===== config.mk =====
export PLATFORM = asap7
export DESIGN_NAME = serial_adder_fsm
export DESIGN_NICKNAME = d
export VERILOG_FILES = /design/src/rtl/serial_adder_fsm.sv
export SDC_FILE = /design/constraint.sdc
export NUM_CORES = 1
export LEC_CHECK = 0
export BUFFER_PORTS_ARGS = -buffer_cell BUFx2_ASAP7_75t_R
export CORE_MARGIN = 1
export CORE_UTILIZATION = 46
export CORNER = BC
export DETAILED_ROUTE_END_ITERATION = 10
export GPL_TIMING_DRIVEN = 0
export PLACE_DENSITY = 0.71
export SETUP_SLACK_MARGIN = 5.0
export SYNTH_ARGS = -nofsm -noshare
export SYNTH_HDL_FRONTEND = slang
export SYNTH_SLANG_ARGS = --single-unit
export TNS_END_PERCENT = 100

===== constraint.sdc =====
# times in ps, capacitances in fF
create_clock -name clk -period 180 [get_ports clk]
set_input_delay 18 -clock clk [delete_from_list [all_inputs] [get_ports clk]]
set_output_delay 18 -clock clk [all_outputs]
set_load 2 [all_outputs]

===== src/rtl/serial_adder_fsm.sv =====
// -----------------------------------------------------------------------------
// serial_adder_fsm
//
// Bit-serial ripple adder. A single full-adder slice works through two
// WIDTH-bit operands one bit per clock, LSB first, keeping the running carry
// in a register between cycles. A start/done handshake wraps the datapath so
// that the adder looks like an ordinary multi-cycle sequential unit.
//
// Timing (E0 = edge that accepts start):
//   E0              operands captured, busy rises
//   E1 .. E_WIDTH   one result bit per edge
//   E_WIDTH         sum/cout updated, done pulses, busy falls
//   E_WIDTH+1       back to IDLE; the earliest new start is taken at E_WIDTH+2
//
// Parameters:
//   WIDTH   operand/result width in bits (2..32), default 8
//
// Ports:
//   clk     in   rising-edge clock
//   rst     in   asynchronous active-high reset
//   start   in   request, only looked at while idle
//   a, b    in   WIDTH-bit operands, captured on the accepted start edge
//   cin     in   carry-in, captured on the accepted start edge
//   busy    out  high while an addition is in progress
//   done    out  one-cycle completion pulse
//   sum     out  WIDTH-bit result, held until the next completion
//   cout    out  final carry-out, held together with sum
//   ovf     out  (only with SERIAL_ADDER_OVF_EN) signed two's-complement
//                overflow of the last result, held together with sum
//
// Build option:
//   SERIAL_ADDER_OVF_EN  when defined, adds the ovf output and its register.
// -----------------------------------------------------------------------------

`timescale 1ns/1ps

module serial_adder_fsm #(
  parameter int WIDTH = 8
) (
  input  logic             clk,
  input  logic             rst,
  input  logic             start,
  input  logic [WIDTH-1:0] a,
  input  logic [WIDTH-1:0] b,
  input  logic             cin,
  output logic             busy,
  output logic             done,
  output logic [WIDTH-1:0] sum,
  output logic             cout
`ifdef SERIAL_ADDER_OVF_EN
  ,
  output logic             ovf
`endif
);

  // Bit counter only has to reach WIDTH-1.
  localparam int CNT_W = (WIDTH > 2) ? $clog2(WIDTH) : 1;
  localparam logic [CNT_W-1:0] LAST_CNT = CNT_W'(WIDTH - 1);

  typedef enum logic [1:0] {
    S_IDLE = 2'b00,
    S_RUN  = 2'b01,
    S_DONE = 2'b10
  } state_t;

  // Full-adder sum bit.
  function automatic logic fa_sum(input logic x, input logic y, input logic c);
    return x ^ y ^ c;
  endfunction

  // Full-adder carry: majority of the three inputs.
  function automatic logic fa_carry(input logic x, input logic y, input logic c);
    return (x & y) | (x & c) | (y & c);
  endfunction

  state_t           state_r;
  state_t           state_nxt_s;

  // a_sh_r doubles as the result accumulator: each RUN edge consumes the
  // operand bit at [0] and inserts the new sum bit at the MSB, so after
  // WIDTH-1 shifts the upper WIDTH-1 bits hold the result computed so far.
  logic [WIDTH-1:0] a_sh_r;
  logic [WIDTH-1:0] b_sh_r;
  logic             carry_r;
  logic [CNT_W-1:0] cnt_r;
  logic             busy_r;
  logic             done_r;
  logic [WIDTH-1:0] sum_r;
  logic             cout_r;

  logic             bit_s;
  logic             carry_nxt_s;
  logic             last_s;

  // Single full-adder slice on the current LSBs plus the held carry.
  always_comb begin
    bit_s       = fa_sum(a_sh_r[0], b_sh_r[0], carry_r);
    carry_nxt_s = fa_carry(a_sh_r[0], b_sh_r[0], carry_r);
    last_s      = (cnt_r == LAST_CNT);
  end

  // State register; any unknown encoding is sent back to IDLE by next-state.
  always_ff @(posedge clk or posedge rst) begin
    if (rst) begin
      state_r <= S_IDLE;
    end else begin
      state_r <= state_nxt_s;
    end
  end

  // Next-state logic.
  always_comb begin
    state_nxt_s = S_IDLE;
    case (state_r)
      S_IDLE: begin
        if (start) begin
          state_nxt_s = S_RUN;
        end else begin
          state_nxt_s = S_IDLE;
        end
      end
      S_RUN: begin
        if (last_s) begin
          state_nxt_s = S_DONE;
        end else begin
          state_nxt_s = S_RUN;
        end
      end
      S_DONE: begin
        state_nxt_s = S_IDLE;
      end
      default: begin
        state_nxt_s = S_IDLE;
      end
    endcase
  end

  // Datapath and registered handshake outputs.
  always_ff @(posedge clk or posedge rst) begin
    if (rst) begin
      a_sh_r  <= {WIDTH{1'b0}};
      b_sh_r  <= {WIDTH{1'b0}};
      carry_r <= 1'b0;
      cnt_r   <= {CNT_W{1'b0}};
      busy_r  <= 1'b0;
      done_r  <= 1'b0;
      sum_r   <= {WIDTH{1'b0}};
      cout_r  <= 1'b0;
    end else begin
      case (state_r)
        S_IDLE: begin
          done_r <= 1'b0;
          if (start) begin
            a_sh_r  <= a;
            b_sh_r  <= b;
            carry_r <= cin;
            cnt_r   <= {CNT_W{1'b0}};
            busy_r  <= 1'b1;
          end else begin
            busy_r  <= 1'b0;
          end
        end
        S_RUN: begin
          a_sh_r  <= {bit_s, a_sh_r[WIDTH-1:1]};
          b_sh_r  <= {1'b0, b_sh_r[WIDTH-1:1]};
          carry_r <= carry_nxt_s;
          cnt_r   <= cnt_r + CNT_W'(1);
          if (last_s) begin
            // Newly computed bit lands as the result MSB.
            sum_r  <= {bit_s, a_sh_r[WIDTH-1:1]};
            cout_r <= carry_nxt_s;
            done_r <= 1'b1;
            busy_r <= 1'b0;
          end else begin
            done_r <= 1'b0;
            busy_r <= 1'b1;
          end
        end
        S_DONE: begin
          done_r <= 1'b0;
          busy_r <= 1'b0;
        end
        default: begin
          done_r <= 1'b0;
          busy_r <= 1'b0;
        end
      endcase
    end
  end

`ifdef SERIAL_ADDER_OVF_EN
  logic ovf_r;

  // On the completion edge carry_r is the carry into the MSB slice and
  // carry_nxt_s the carry out of it; their XOR is signed overflow.
  always_ff @(posedge clk or posedge rst) begin
    if (rst) begin
      ovf_r <= 1'b0;
    end else if ((state_r == S_RUN) && last_s) begin
      ovf_r <= carry_r ^ carry_nxt_s;
    end else begin
      ovf_r <= ovf_r;
    end
  end

  assign ovf = ovf_r;
`endif

  assign busy = busy_r;
  assign done = done_r;
  assign sum  = sum_r;
  assign cout = cout_r;

endmodule


## Word level (Yosys, flattened, before mapping)

Index checks and enable logic that the tools add are counted.

- Bits in registers: 33
- Output and inout port bits: 11
- Word-level logic and storage cells: 40

- Add/sub/neg operators: 1
- Eq/ne operators: 3
- Muxes and demuxes: 16
- Bitwise gates (word level): 7
- Reduce and logical (&&, ||, !) cells: 4

Operators with widths:

| operator | number |
|---|---|
| $pmux W8 S2 | 2 |
| $mux W8 | 2 |
| $mux W1 | 6 |
| $pmux W3 S2 | 1 |
| $pmux W1 S2 | 2 |
| $pmux W2 S2 | 1 |
| $reduce_and A2 Y1 | 2 |
| $add A3 B1 Y3 const B | 1 |
| $and A1 B1 Y1 | 3 |
| $eq A3 B3 Y1 const B | 1 |
| $mux W3 | 1 |
| $eq A2 B1 Y1 const B | 1 |
| $logic_not A2 Y1 | 1 |
| $mux W2 | 1 |
| $ne A2 B2 Y1 const B | 1 |
| $or A1 B1 Y1 | 2 |
| $reduce_bool A2 Y1 | 1 |
| $xor A1 B1 Y1 | 2 |

## Longest topological paths before layout

Gate-level depths: netlist of the first run.

- Depth in word-level cells: 4
- Depth in mapped cells: 5

## Least setup slack after synthesis of the first run

OpenSTA, ideal clock, no wires.

- Kind: register to register
- Start: register b_sh_r[0]
- End: register a_sh_r[7]
- Setup time: 15.4 ps
- Data arrival time: 155.5 ps
- Data required time: 164.6 ps
- Path slack: 9.1 ps
- Cell stages (with the launch flop): 6
- Clock period less this slack: 170.9 ps
- Path through: DFFASRHQNx1 -> INVx1 -> FAx1 -> OR3x1 -> OA211x2 -> AOI21x1

- Cells in the longest elaborated chain, start to end: 3

Ends and longest elaborated chain:

| item | RTL line | source |
|---|---|---|
| start: declaration | 83 | `logic [WIDTH-1:0] b_sh_r;` |
| start signal: assignment | 142 | `b_sh_r <= {WIDTH{1'b0}};` |
| start signal: assignment | 165 | `b_sh_r <= {1'b0, b_sh_r[WIDTH-1:1]};` |
| $xor A1 B1 Y1 (2 in a row) | 68 | `return x ^ y ^ c;` |
| $pmux W8 S2 | 150 | `case (state_r)` |
| end signal: assignment | 141 | `a_sh_r <= {WIDTH{1'b0}};` |
| end signal: assignment | 164 | `a_sh_r <= {bit_s, a_sh_r[WIDTH-1:1]};` |
| end: declaration | 82 | `logic [WIDTH-1:0] a_sh_r;` |

Every way passes these cells.
A chain may end at the register's enable or synchronous reset.

## Final worst setup path of the first run

- Start: register carry_r
- End: register a_sh_r[7]

- Cells in the longest elaborated chain, start to end: 2

Ends and longest elaborated chain:

| item | RTL line | source |
|---|---|---|
| start: declaration | 84 | `logic carry_r;` |
| start signal: assignment | 156 | `carry_r <= cin;` |
| start signal: assignment | 166 | `carry_r <= carry_nxt_s;` |
| $xor A1 B1 Y1 | 68 |  |
| $pmux W8 S2 | 150 |  |

Every way passes these cells.

==> results of run 1 <==
[through the flow]
stage               hold WS (ps)  cells  setup TNS (ps)  total power [mW]  instance area [um2]
detailed placement          38.8    272               0              1.40                 28.3
global placement            38.2    272               0              1.39                 28.3
finish                      3.95    288               0              1.64                 30.0
global route                2.01    288         -0.0513              1.70                 30.0
CTS                         3.02    284               0              1.61                 29.6
floorplan                   32.1    190               0              1.27                 24.6
[per-layer routing]
| metal | wire [um] | track usage | vias to the layer above |
|---|---|---|---|
| M1 | - | - | 643 |
| M5 | 26 | 0.0328 | 0 |
| M6 | 0 | 0 | 0 |
| M7 | 0 | 0 | - |
| M2 | 163 | 0.146 | 942 |
| M3 | 216 | 0.140 | 71 |
| M4 | 25 | 0.0236 | 30 |
[final cells by class]
cell class / instances / area, um2 / share of cell area
sequential: 31 / 11.8 / 0.392
multi-input combinational: 87 / 9.08 / 0.303
timing repair buffer: 38 / 3.06 / 0.102
tap: 52 / 1.52 / 0.0506
inverter: 32 / 1.41 / 0.0472
tie: 31 / 1.36 / 0.0452
buffer: 9 / 1.01 / 0.0336
clock buffer: 8 / 0.787 / 0.0263
[worst min-delay path: cells and delay by family]
| kind | cells | cell delay, ps |
|---|---|---|
| AOI/OAI and AO/OA | 3 | 26 |
| buffers and inverters | 1 | 11 |
[synthesized netlist by cell type (all sizes together)]
| master | instances |
|---|---|
| INV | 32 |
| DFFASRHQN | 31 |
| AOI21 | 16 |
| OA211 | 16 |
| OR3 | 15 |
| OA21 | 13 |
| NAND2 | 11 |
| BUF | 9 |
| OAI21 | 5 |
| AO21 | 3 |
| AND2 | 2 |
| NOR2 | 2 |
| OR4 | 2 |
| AND3 | 1 |
| FA | 1 |
| TIEHI | 1 |
[report_power, final]
group	leakage (nW)	internal [mW]	switching, mW
clock network	0.565	0.0940	0.0878
registers	3.67	0.462	0.0992
logic	10.0	0.488	0.413
[sequential cells by signal (all words and copies together), names as in the netlist]
register / cells
cnt_r: 3
sum: 8
b_sh_r: 8
cout: 1
done: 1
state_r: 1
a_sh_r: 8
carry_r: 1
[timing repair]
item | CTS | global route
pin swaps | 2 | 1
setup buffers | 4 | 4
setup endpoints to repair | 10 | 18
gates resized for setup | 0 | 0
[cells by family (layout without fill, tap and decap cells)]
logic type,count (synthesis),count (layout)
AOI/OAI and AO/OA,53,53
buffers and inverters,41,87
and+or+nand+nor,33,33
DFF,31,31
adders and majority gates,1,1
other,1,31
[path summary, 6_finish.rpt]
kind / start / endpoint / slack [ps] / depth (start not counted)
setup / recovery: carry_r / a_sh_r[7] / 5 / 5
hold / removal: b[4] / b_sh_r[4] / 4 / 4
setup reg to reg: carry_r / a_sh_r[7] / 5 / 5
hold reg to reg: b_sh_r[6] / b_sh_r[6] / 39 / 1
max in group asynchronous: rst / cout / 122 / 2
min in group asynchronous: rst / sum[5] / 24 / 2
==> summary.txt, run 1 <==
Routing
  • Detailed Route WL: 432 um
  • Remaining antenna violation count: 0
  • Via count: 1686
  • Routed length per instance: 1.50 um
  • First-pass detailed-route iteration total: 3
  • Initial DRC count: 20
  • Vias per cell: 5.85
  • DRC: 0

Timing
  • Final hold vios: 0
  • RSZ-0062 raised after global routing: yes
  • Fmax: 5.72 GHz
  • Final worst-path setup slack: 5.12 ps
  • Final setup vio count: 0
  • Final period utilization: 0.972
  • Min Tclk post-route: 175 ps
  • Slew margin rel.: 0.392
  • Final Max Slew Viols: 0
  • Worst slew pin tran: 194 ps
  • Worst Skew: 2.96 ps

Clock tree
  • CTS H-tree lvls: 2
  • Clock sink count: 31
  • Root Buffer Master: BUFx2
  • Hold_buf cts: 0
  • Clock buffer depth: 2
  • Cts bufs inserted: 5
  • Worst skew pair latency: 37 ps
  • Clock transition at path regs: 22 ps
  • CTS tree: built

Floorplan
  • Die height: 9.12 um
  • Die width: 9.12 um
  • Die ar.: 83.1 um2
  • Boundary Pins: 31
  • Rows: 26
  • Core Region: 49.7 um2
  • Starting Density: 0.469

Outcome
  • Status: completed

Worst setup path
  • Worst path max stage delay: 49 ps
  • Crit path cell chain: INVx1, FAx1, OR3x1, OA211x2, AOI21x1
  • Crit path required time: 205 ps
  • Critical path class: flop to flop
  • Critical path peak fanout: 2
  • Critical path's slowest cell: DFFASRHQNx1
  • Crit path launch type: flop
  • CP endpoint kind: flop
  • Family with the most delay on the worst path: flip-flops
  • WP buf/inv: 1
  • CP Data Arrival Time: 199 ps

Synth
  • Synth Register Bits: 31
  • Syn avg cell area: 0.146 um2
  • Compound-Gate Fraction of Synth Area: 0.253
  • Netlist cell types: 21
  • Leading area contributor after synthesis: DFFASRHQNx1
  • Adder-Cell Fraction of Synth Area: 0.00876
  • Top post-synthesis cells by area: DFFASRHQNx1, AOI21x1, OA211x2
  • Simple-Gate Fraction of Synth Area: 0.128
  • Share of the synthesized area in the top cell type: 0.504
  • Main combinational cell family by area after synthesis: compound AO/OA/AOI/OAI gates
  • Yosys Warn Count: 1
  • Xor/xnor cell area share of the yosys netlist: 0
  • Post-synthesis sequential area ratio: 0.504
  • Mapped Cells: 160
  • Synth Cell Area: 23.3 um2

GRT
  • Largest net degree at the start of global routing: 32
  • First-pass GRT wire length: 693 um
  • Vias in the first global route: 1618
  • Tot GR Track Use: 0.0698
  • Grt total ovfl: 0

Pwr
  • P_leak: 14.3 nW
  • VDD IR max: 0.00983 V
  • Cell Pwr Density: 54800 nW/um2

Finish
  • Most common cell after layout, fill and taps aside: BUFx2
  • Area delta synth->final: 28.7%
  • Nets: 256
  • # fillers: 300
  • Most frequent cells in the layout: BUFx2, INVx1, DFFASRHQNx1, TIEHIx1
  • Fraction of layout cells with a size suffix above 1: 0.373
  • Final design utilization: 0.604
  • Diodes inserted: 0

Min path
  • Worst Hold Class: input port to flop

Run
  • Number of max-cap violations: 0

Placed design
  • PortBufs: 30
  • Post-DP HPWL: 300 um
  • RePlAce Congestion: 0.501
  • Pre-CTS setup slack: 1.00 ps
No activity file was read; power rests on OpenSTA's default activity.
==> run 2: changes to the inputs <==
clock period = 170 ps   (was 180 ps; I/O delays follow)
==> run 2 against run 1 <==
Compared with the run above: the flow now finishes with violations (negative setup slack); count of clock-buffer cells in the layout is 1 lower; worst setup slack got worse by 9.6 ps; design area grew 0.97%; sequential power grew 6.1%; combinational power is 5.4% higher; first-iteration DRC count down 35%; worst hold slack got worse by 0.82 ps; routed wire length down 3.2%; register-to-register slack got worse by 9.6 ps; global-route usage down 0.30 points; non-clock buffer count up 3; die area is the same; critical path type unchanged; largest power group unchanged.
==> summary.txt, run 2 (same netlist as run 1, synthesis figures left out) <==
Timing
  • Final Max Slew Viols: 0 (unchanged)
  • Worst slew pin tran: 191 ps (was 194 ps)
  • Worst Skew: 2.79 ps (was 2.96 ps)
  • Slew margin rel.: 0.404 (was 0.392)
  • Final period utilization: 1.03 (was 0.972)
  • Fin Setup TNS: -4.48 ps (was 0 ps)
  • Final worst-path setup slack: -4.48 ps (was 5.12 ps)
  • Fmax: 5.73 GHz (was 5.72 GHz)
  • RSZ-0062 raised after global routing: yes (unchanged)
  • Final setup vio count: 1 (was 0)
  • Min Tclk post-route: 174 ps (was 175 ps)
  • Final hold vios: 0 (unchanged)

Worst setup path
  • WP depth: 5 (unchanged)
  • WP buf/inv: 1 (unchanged)
  • CP endpoint kind: flop (unchanged)
  • Critical path's slowest cell: DFFASRHQNx1 (unchanged)
  • Crit path launch type: flop (unchanged)
  • Critical path peak fanout: 2 (unchanged)
  • Family with the most delay on the worst path: flip-flops (unchanged)
  • Critical path class: flop to flop (unchanged)
  • Worst Reg-to-Reg Cells: 5 (unchanged)
  • Worst path max stage delay: 48 ps (was 49 ps)
  • CP Data Arrival Time: 199 ps (about the same)
  • Crit path required time: 194 ps (was 205 ps)
  • Crit path cell chain: INVx1, FAx1, OR3x1, OA211x2, AOI21x1 (unchanged)

Outcome
  • Violated checks: negative setup slack
  • Status: complete, but fails checks (was completed)

Finish
  • Diodes inserted: 0 (unchanged)
  • # fillers: 309 (was 300)
  • Multi-input gate area: 9.08 um2 (unchanged)
  • Most frequent cells in the layout: BUFx2, DFFASRHQNx1, TIEHIx1 (was BUFx2, INVx1, DFFASRHQNx1, TIEHIx1)
  • Most common cell after layout, fill and taps aside: BUFx2 (unchanged)
  • Nets: 259 (was 256)
  • Final design utilization: 0.610 (was 0.604)
  • Reg area: 11.8 um2 (unchanged)
  • Area delta synth->final: 29.9% (was 28.7%)
  • Fraction of layout cells with a size suffix above 1: 0.385 (was 0.373)

GRT
  • Vias in the first global route: 1542 (was 1618)
  • GR Util M2: 0.149 (was 0.146)
  • Grt total ovfl: 0 (unchanged)
  • First-pass GRT wire length: 668 um (was 693 um)
  • Tot GR Track Use: 0.0668 (was 0.0698)
  • M3 Resource Use GR: 0.122 (was 0.140)
  • Largest net degree at the start of global routing: 32 (unchanged)
  • Most Used Layer, Global Route: M2 (unchanged)
  • GRT M4 Usage: 0.0257 (was 0.0236)

Clock tree
  • Hold_buf cts: 0 (unchanged)
  • Clock buffer depth: 2 (unchanged)
  • CTS H-tree lvls: 2 (unchanged)
  • Worst skew pair latency: 37 ps (about the same)
  • Root Buffer Master: BUFx2 (unchanged)
  • Clock sink count: 31 (unchanged)
  • CTS tree: built (unchanged)
  • Clock transition at path regs: 21 ps (was 22 ps)
  • Cts bufs inserted: 5 (unchanged)

Routing
  • Vias per cell: 5.80 (was 5.85)
  • Via count: 1688 (was 1686)
  • Initial DRC count: 13 (was 20)
  • Routed length per instance: 1.44 um (was 1.50 um)
  • Detailed Route WL: 418 um (was 432 um)
  • First-pass detailed-route iteration total: 3 (unchanged)
  • DRC: 0 (unchanged)
  • Remaining antenna violation count: 0 (unchanged)

Placed design
  • PortBufs: 30 (unchanged)
  • Pre-CTS setup slack: -8.68 ps (was 1.00 ps)
  • Post-DP HPWL: 299 um (was 300 um)
  • RePlAce Congestion: 0.504 (was 0.501)

Floorplan
  • Die width: 9.12 um (unchanged)
  • Die height: 9.12 um (unchanged)
  • Starting Density: 0.469 (unchanged)
  • Rows: 26 (unchanged)
  • Die ar.: 83.1 um2 (unchanged)
  • Core Region: 49.7 um2 (unchanged)
  • Boundary Pins: 31 (unchanged)

Min path
  • Worst Hold Class: input port to flop (unchanged)
  • WHS Path Cells: 4 (unchanged)

Pwr
  • P_leak: 14.6 nW (was 14.3 nW)
  • VDD IR max: 0.00989 V (was 0.00983 V)
  • Cell Pwr Density: 57800 nW/um2 (was 54800 nW/um2)
  • Total power: 1.75 mW (was 1.64 mW)

Run
  • Number of max-cap violations: 0 (unchanged)
==> run 2: worst paths after layout <==
| check | from | endpoint | slack, ps |
|---|---|---|---|
| hold reg to reg | b_sh_r[6] | b_sh_r[6] | 39 |
| hold / removal | b[4] | b_sh_r[4] | 3 |
| setup reg to reg | carry_r | a_sh_r[7] | -4 |
| setup / recovery | carry_r | a_sh_r[7] | -4 |
| min in group asynchronous | rst | a_sh_r[1] | 26 |
| max in group asynchronous | rst | b_sh_r[3] | 115 |
==> run 2: routing by layer <==
| metal | part of all wire | wire length (um) |
|---|---|---|
| M7 | 0 | 0 |
| M6 | 0 | 0 |
| M5 | 0.062 | 26 |
| M4 | 0.065 | 27 |
| M3 | 0.49 | 204 |
| M2 | 0.38 | 159 |
==> run 2: where the power goes <==
part / internal (mW) / switching [mW] / leakage, nW
logic: 0.516 / 0.434 / 10.3
clock network: 0.108 / 0.0964 / 0.647
registers: 0.489 / 0.106 / 3.67
total: 1.11 / 0.636 / 14.6
==> run 2: worst min-delay path: stages <==
cell	delay (ps)
BUFx2	11
OAI21x1	4
OA211x2	16
AOI21x1	5
==> run 2: metrics by stage <==
| stage | cell area [um2] | hold slack, ps | cells |
|---|---|---|---|
| 6_report | 30.3 | 3.13 | 291 |
| 5_1_grt | 30.3 | 1.28 | 291 |
| 3_5_place_dp | 28.3 | 38.7 | 272 |
| 3_3_place_gp | 28.3 | 38.2 | 272 |
| 4_1_cts | 29.8 | 2.30 | 286 |
| 2_1_floorplan | 24.6 | 31.1 | 190 |
==> run 2: area by class of cell <==
cell class | count | area share
clock buffers | 7 | 0.0255
well taps | 52 | 0.0501
plain buffers | 9 | 0.0356
flip-flops and latches | 31 | 0.388
tie cells | 31 | 0.0448
clock inverters | 1 | 0.00241
inverters | 32 | 0.0472
multi-input cells | 87 | 0.300
repair buffers | 41 | 0.106
==> run 2: repair_timing <==
item                       in CTS  in global routing
pin swaps                       2                  1
setup endpoints to repair      25                 23
resized for setup               2                  3
setup buffers                   6                  5
gates cloned                    0                  0
==> run 3: changes to the inputs <==
HOLD_SLACK_MARGIN = 5.0   (was not set)
SETUP_SLACK_MARGIN = 10.0   (was 5.0)
==> run 3 against run 2 <==
Compared with the run above: the run still ends with negative setup slack unresolved; clock power hardly changed; clock skew is 0.11 ps lower; worst hold slack better by 11 ps; count of clock-buffer cells in the layout stayed put; critical path type unchanged; highest routed layer unchanged; utilization is 3.0 points higher; worst setup slack better by 1.3 ps; via count is 5.0% higher; sequential share of layout area is 1.8 points lower; non-clock buffer count is 16 higher; sequential power hardly changed; total power is 1.4% higher; critical path depth stayed put.
==> summary.txt, run 3 (same netlist as run 1, synthesis figures left out) <==
Timing
  • Final Max Slew Viols: 0 (unchanged)
  • Final hold vios: 0 (unchanged)
  • Final setup vio count: 1 (unchanged)
  • Final period utilization: 1.02 (was 1.03)
  • Fin Setup TNS: -3.16 ps (was -4.48 ps)
  • Fmax: 5.77 GHz (was 5.73 GHz)
  • Min Tclk post-route: 173 ps (was 174 ps)
  • Worst slew pin tran: 194 ps (was 191 ps)
  • RSZ-0062 raised after global routing: yes (unchanged)
  • Slew margin rel.: 0.395 (was 0.404)
  • Worst Skew: 2.68 ps (was 2.79 ps)
  • Final worst-path setup slack: -3.16 ps (was -4.48 ps)

Worst setup path
  • Critical path peak fanout: 2 (unchanged)
  • Family with the most delay on the worst path: flip-flops (unchanged)
  • CP Data Arrival Time: 198 ps (was 199 ps)
  • Worst path max stage delay: 48 ps (about the same)
  • Critical path class: flop to flop (unchanged)
  • CP endpoint kind: flop (unchanged)
  • WP buf/inv: 1 (unchanged)
  • Crit path launch type: flop (unchanged)
  • Crit path cell chain: INVx1, FAx1, OR3x1, OA211x2, AOI21x1 (unchanged)
  • Critical path's slowest cell: DFFASRHQNx1 (unchanged)
  • Crit path required time: 194 ps (about the same)

Floorplan
  • Rows: 26 (unchanged)
  • Boundary Pins: 31 (unchanged)
  • Core Region: 49.7 um2 (unchanged)
  • Starting Density: 0.469 (unchanged)
  • Die width: 9.12 um (unchanged)
  • Die ar.: 83.1 um2 (unchanged)
  • Die height: 9.12 um (unchanged)

Routing
  • Vias per cell: 5.77 (was 5.80)
  • Detailed Route WL: 427 um (was 418 um)
  • Remaining antenna violation count: 0 (unchanged)
  • DRC: 0 (unchanged)
  • Via count: 1772 (was 1688)
  • M3 WL post-DR: 208 um (was 204 um)
  • Initial DRC count: 38 (was 13)
  • DR WL M4: 34 um (was 27 um)
  • First-pass detailed-route iteration total: 3 (unchanged)
  • Routed length per instance: 1.39 um (was 1.44 um)
  • M2 Wirelength: 157 um (was 159 um)

Placed design
  • PortBufs: 30 (unchanged)
  • Post-DP HPWL: 299 um (unchanged)
  • RePlAce Congestion: 0.504 (unchanged)

Clock tree
  • CTS H-tree lvls: 2 (unchanged)
  • Clock sink count: 31 (unchanged)
  • Clock transition at path regs: 22 ps (was 21 ps)
  • Cts bufs inserted: 5 (unchanged)
  • Root Buffer Master: BUFx2 (unchanged)
  • Worst skew pair latency: 38 ps (was 37 ps)
  • Clock buffer depth: 2 (unchanged)
  • CTS tree: built (unchanged)

Pwr
  • Cell Pwr Density: 55900 nW/um2 (was 57800 nW/um2)
  • Total power: 1.77 mW (was 1.75 mW)
  • VDD IR max: 0.00989 V (about the same)
  • P_leak: 15.8 nW (was 14.6 nW)

GRT
  • Vias in the first global route: 1671 (was 1542)
  • First-pass GRT wire length: 698 um (was 668 um)
  • Tot GR Track Use: 0.0695 (was 0.0668)
  • Grt total ovfl: 0 (unchanged)
  • Largest net degree at the start of global routing: 32 (unchanged)

Finish
  • Most frequent cells in the layout: BUFx2, DFFASRHQNx1, TIEHIx1 (unchanged)
  • Most common cell after layout, fill and taps aside: BUFx2 (unchanged)
  • Diodes inserted: 0 (unchanged)
  • Area delta synth->final: 36.2% (was 29.9%)
  • Nets: 275 (was 259)
  • Fraction of layout cells with a size suffix above 1: 0.424 (was 0.385)

Outcome
  • Status: complete, but fails checks (unchanged)
  • Violated checks: negative setup slack (unchanged)

Run
  • Number of max-cap violations: 0 (unchanged)

Min path
  • Worst Hold Class: input port to flop (unchanged)
[run 3: worst register-to-register path: cells and delay by family (launching register included)]
kind                     cells  stage delay (ps)
adder cells (fa/ha/maj)      1               40
flip-flops                   1               48
AO/OA/AOI/OAI                2               35
AND/OR/NAND/NOR              1               24
buffers and inverters        1               13
[run 3: cell type report]
cell class / count / area [um2]
repair buffers: 57 / 4.55
multi-input cells: 87 / 9.08
plain buffers: 9 / 1.21
tie cells: 31 / 1.36
well taps: 52 / 1.52
flip-flops and latches: 31 / 11.8
fillers: 298 / 17.9
clock buffers: 7 / 0.773
clock inverters: 1 / 0.0729
inverters: 32 / 1.43
[run 3: power breakdown]
| group | switching [mW] | internal [mW] | leakage [nW] |
|---|---|---|---|
| sequential | 0.107 | 0.489 | 3.67 |
| clock | 0.0970 | 0.108 | 0.647 |
| combinational | 0.439 | 0.535 | 11.5 |
[run 3: stage by stage]
| stage | setup slack, ps | utilization | cell area, um2 | std cells | hold slack, ps |
|---|---|---|---|---|---|
| 2_1_floorplan | -0.865 | - | 24.6 | 190 | 31.1 |
| 3_3_place_gp | -9.68 | 0.570 | 28.3 | 272 | 38.2 |
| 3_5_place_dp | -8.68 | 0.570 | 28.3 | 272 | 38.7 |
| 4_1_cts | -2.93 | 0.635 | 31.6 | 307 | 14.0 |
| 5_1_grt | -10.3 | 0.639 | 31.7 | 307 | 13.2 |
| 6_report | -3.16 | 0.639 | 31.7 | 307 | 14.2 |
[run 3: path summary, 6_finish.rpt]
kind	from	to	slack (ps)	cells after the start
max	carry_r	a_sh_r[7]	-3	5
min	start	b_sh_r[7]	14	4
max reg2reg	carry_r	a_sh_r[7]	-3	5
min reg2reg	b_sh_r[6]	b_sh_r[6]	39	1
max in group asynchronous	rst	done	115	2
min in group asynchronous	rst	a_sh_r[1]	25	2
[run 3: routing by layer]
| layer | share of wire | vias up | global-route usage |
|---|---|---|---|
| M7 | 0 | - | 0 |
| M6 | 0 | 0 | 0 |
| M5 | 0.061 | 0 | 0.0349 |
| M4 | 0.080 | 31 | 0.0267 |
| M3 | 0.49 | 89 | 0.131 |
| M2 | 0.37 | 971 | 0.150 |
| M1 | - | 681 | - |
[run 3: timing repair]
| action | in CTS | in global routing |
|---|---|---|
| pin swaps | 4 | 3 |
| setup endpoints to repair | 27 | 25 |
| endpoints found under the hold margin | 16 | 0 |
| setup buffers | 10 | 1 |
| cloned | 1 | 0 |
| hold buffers | 16 | 0 |
| resized for setup | 7 | 7 |
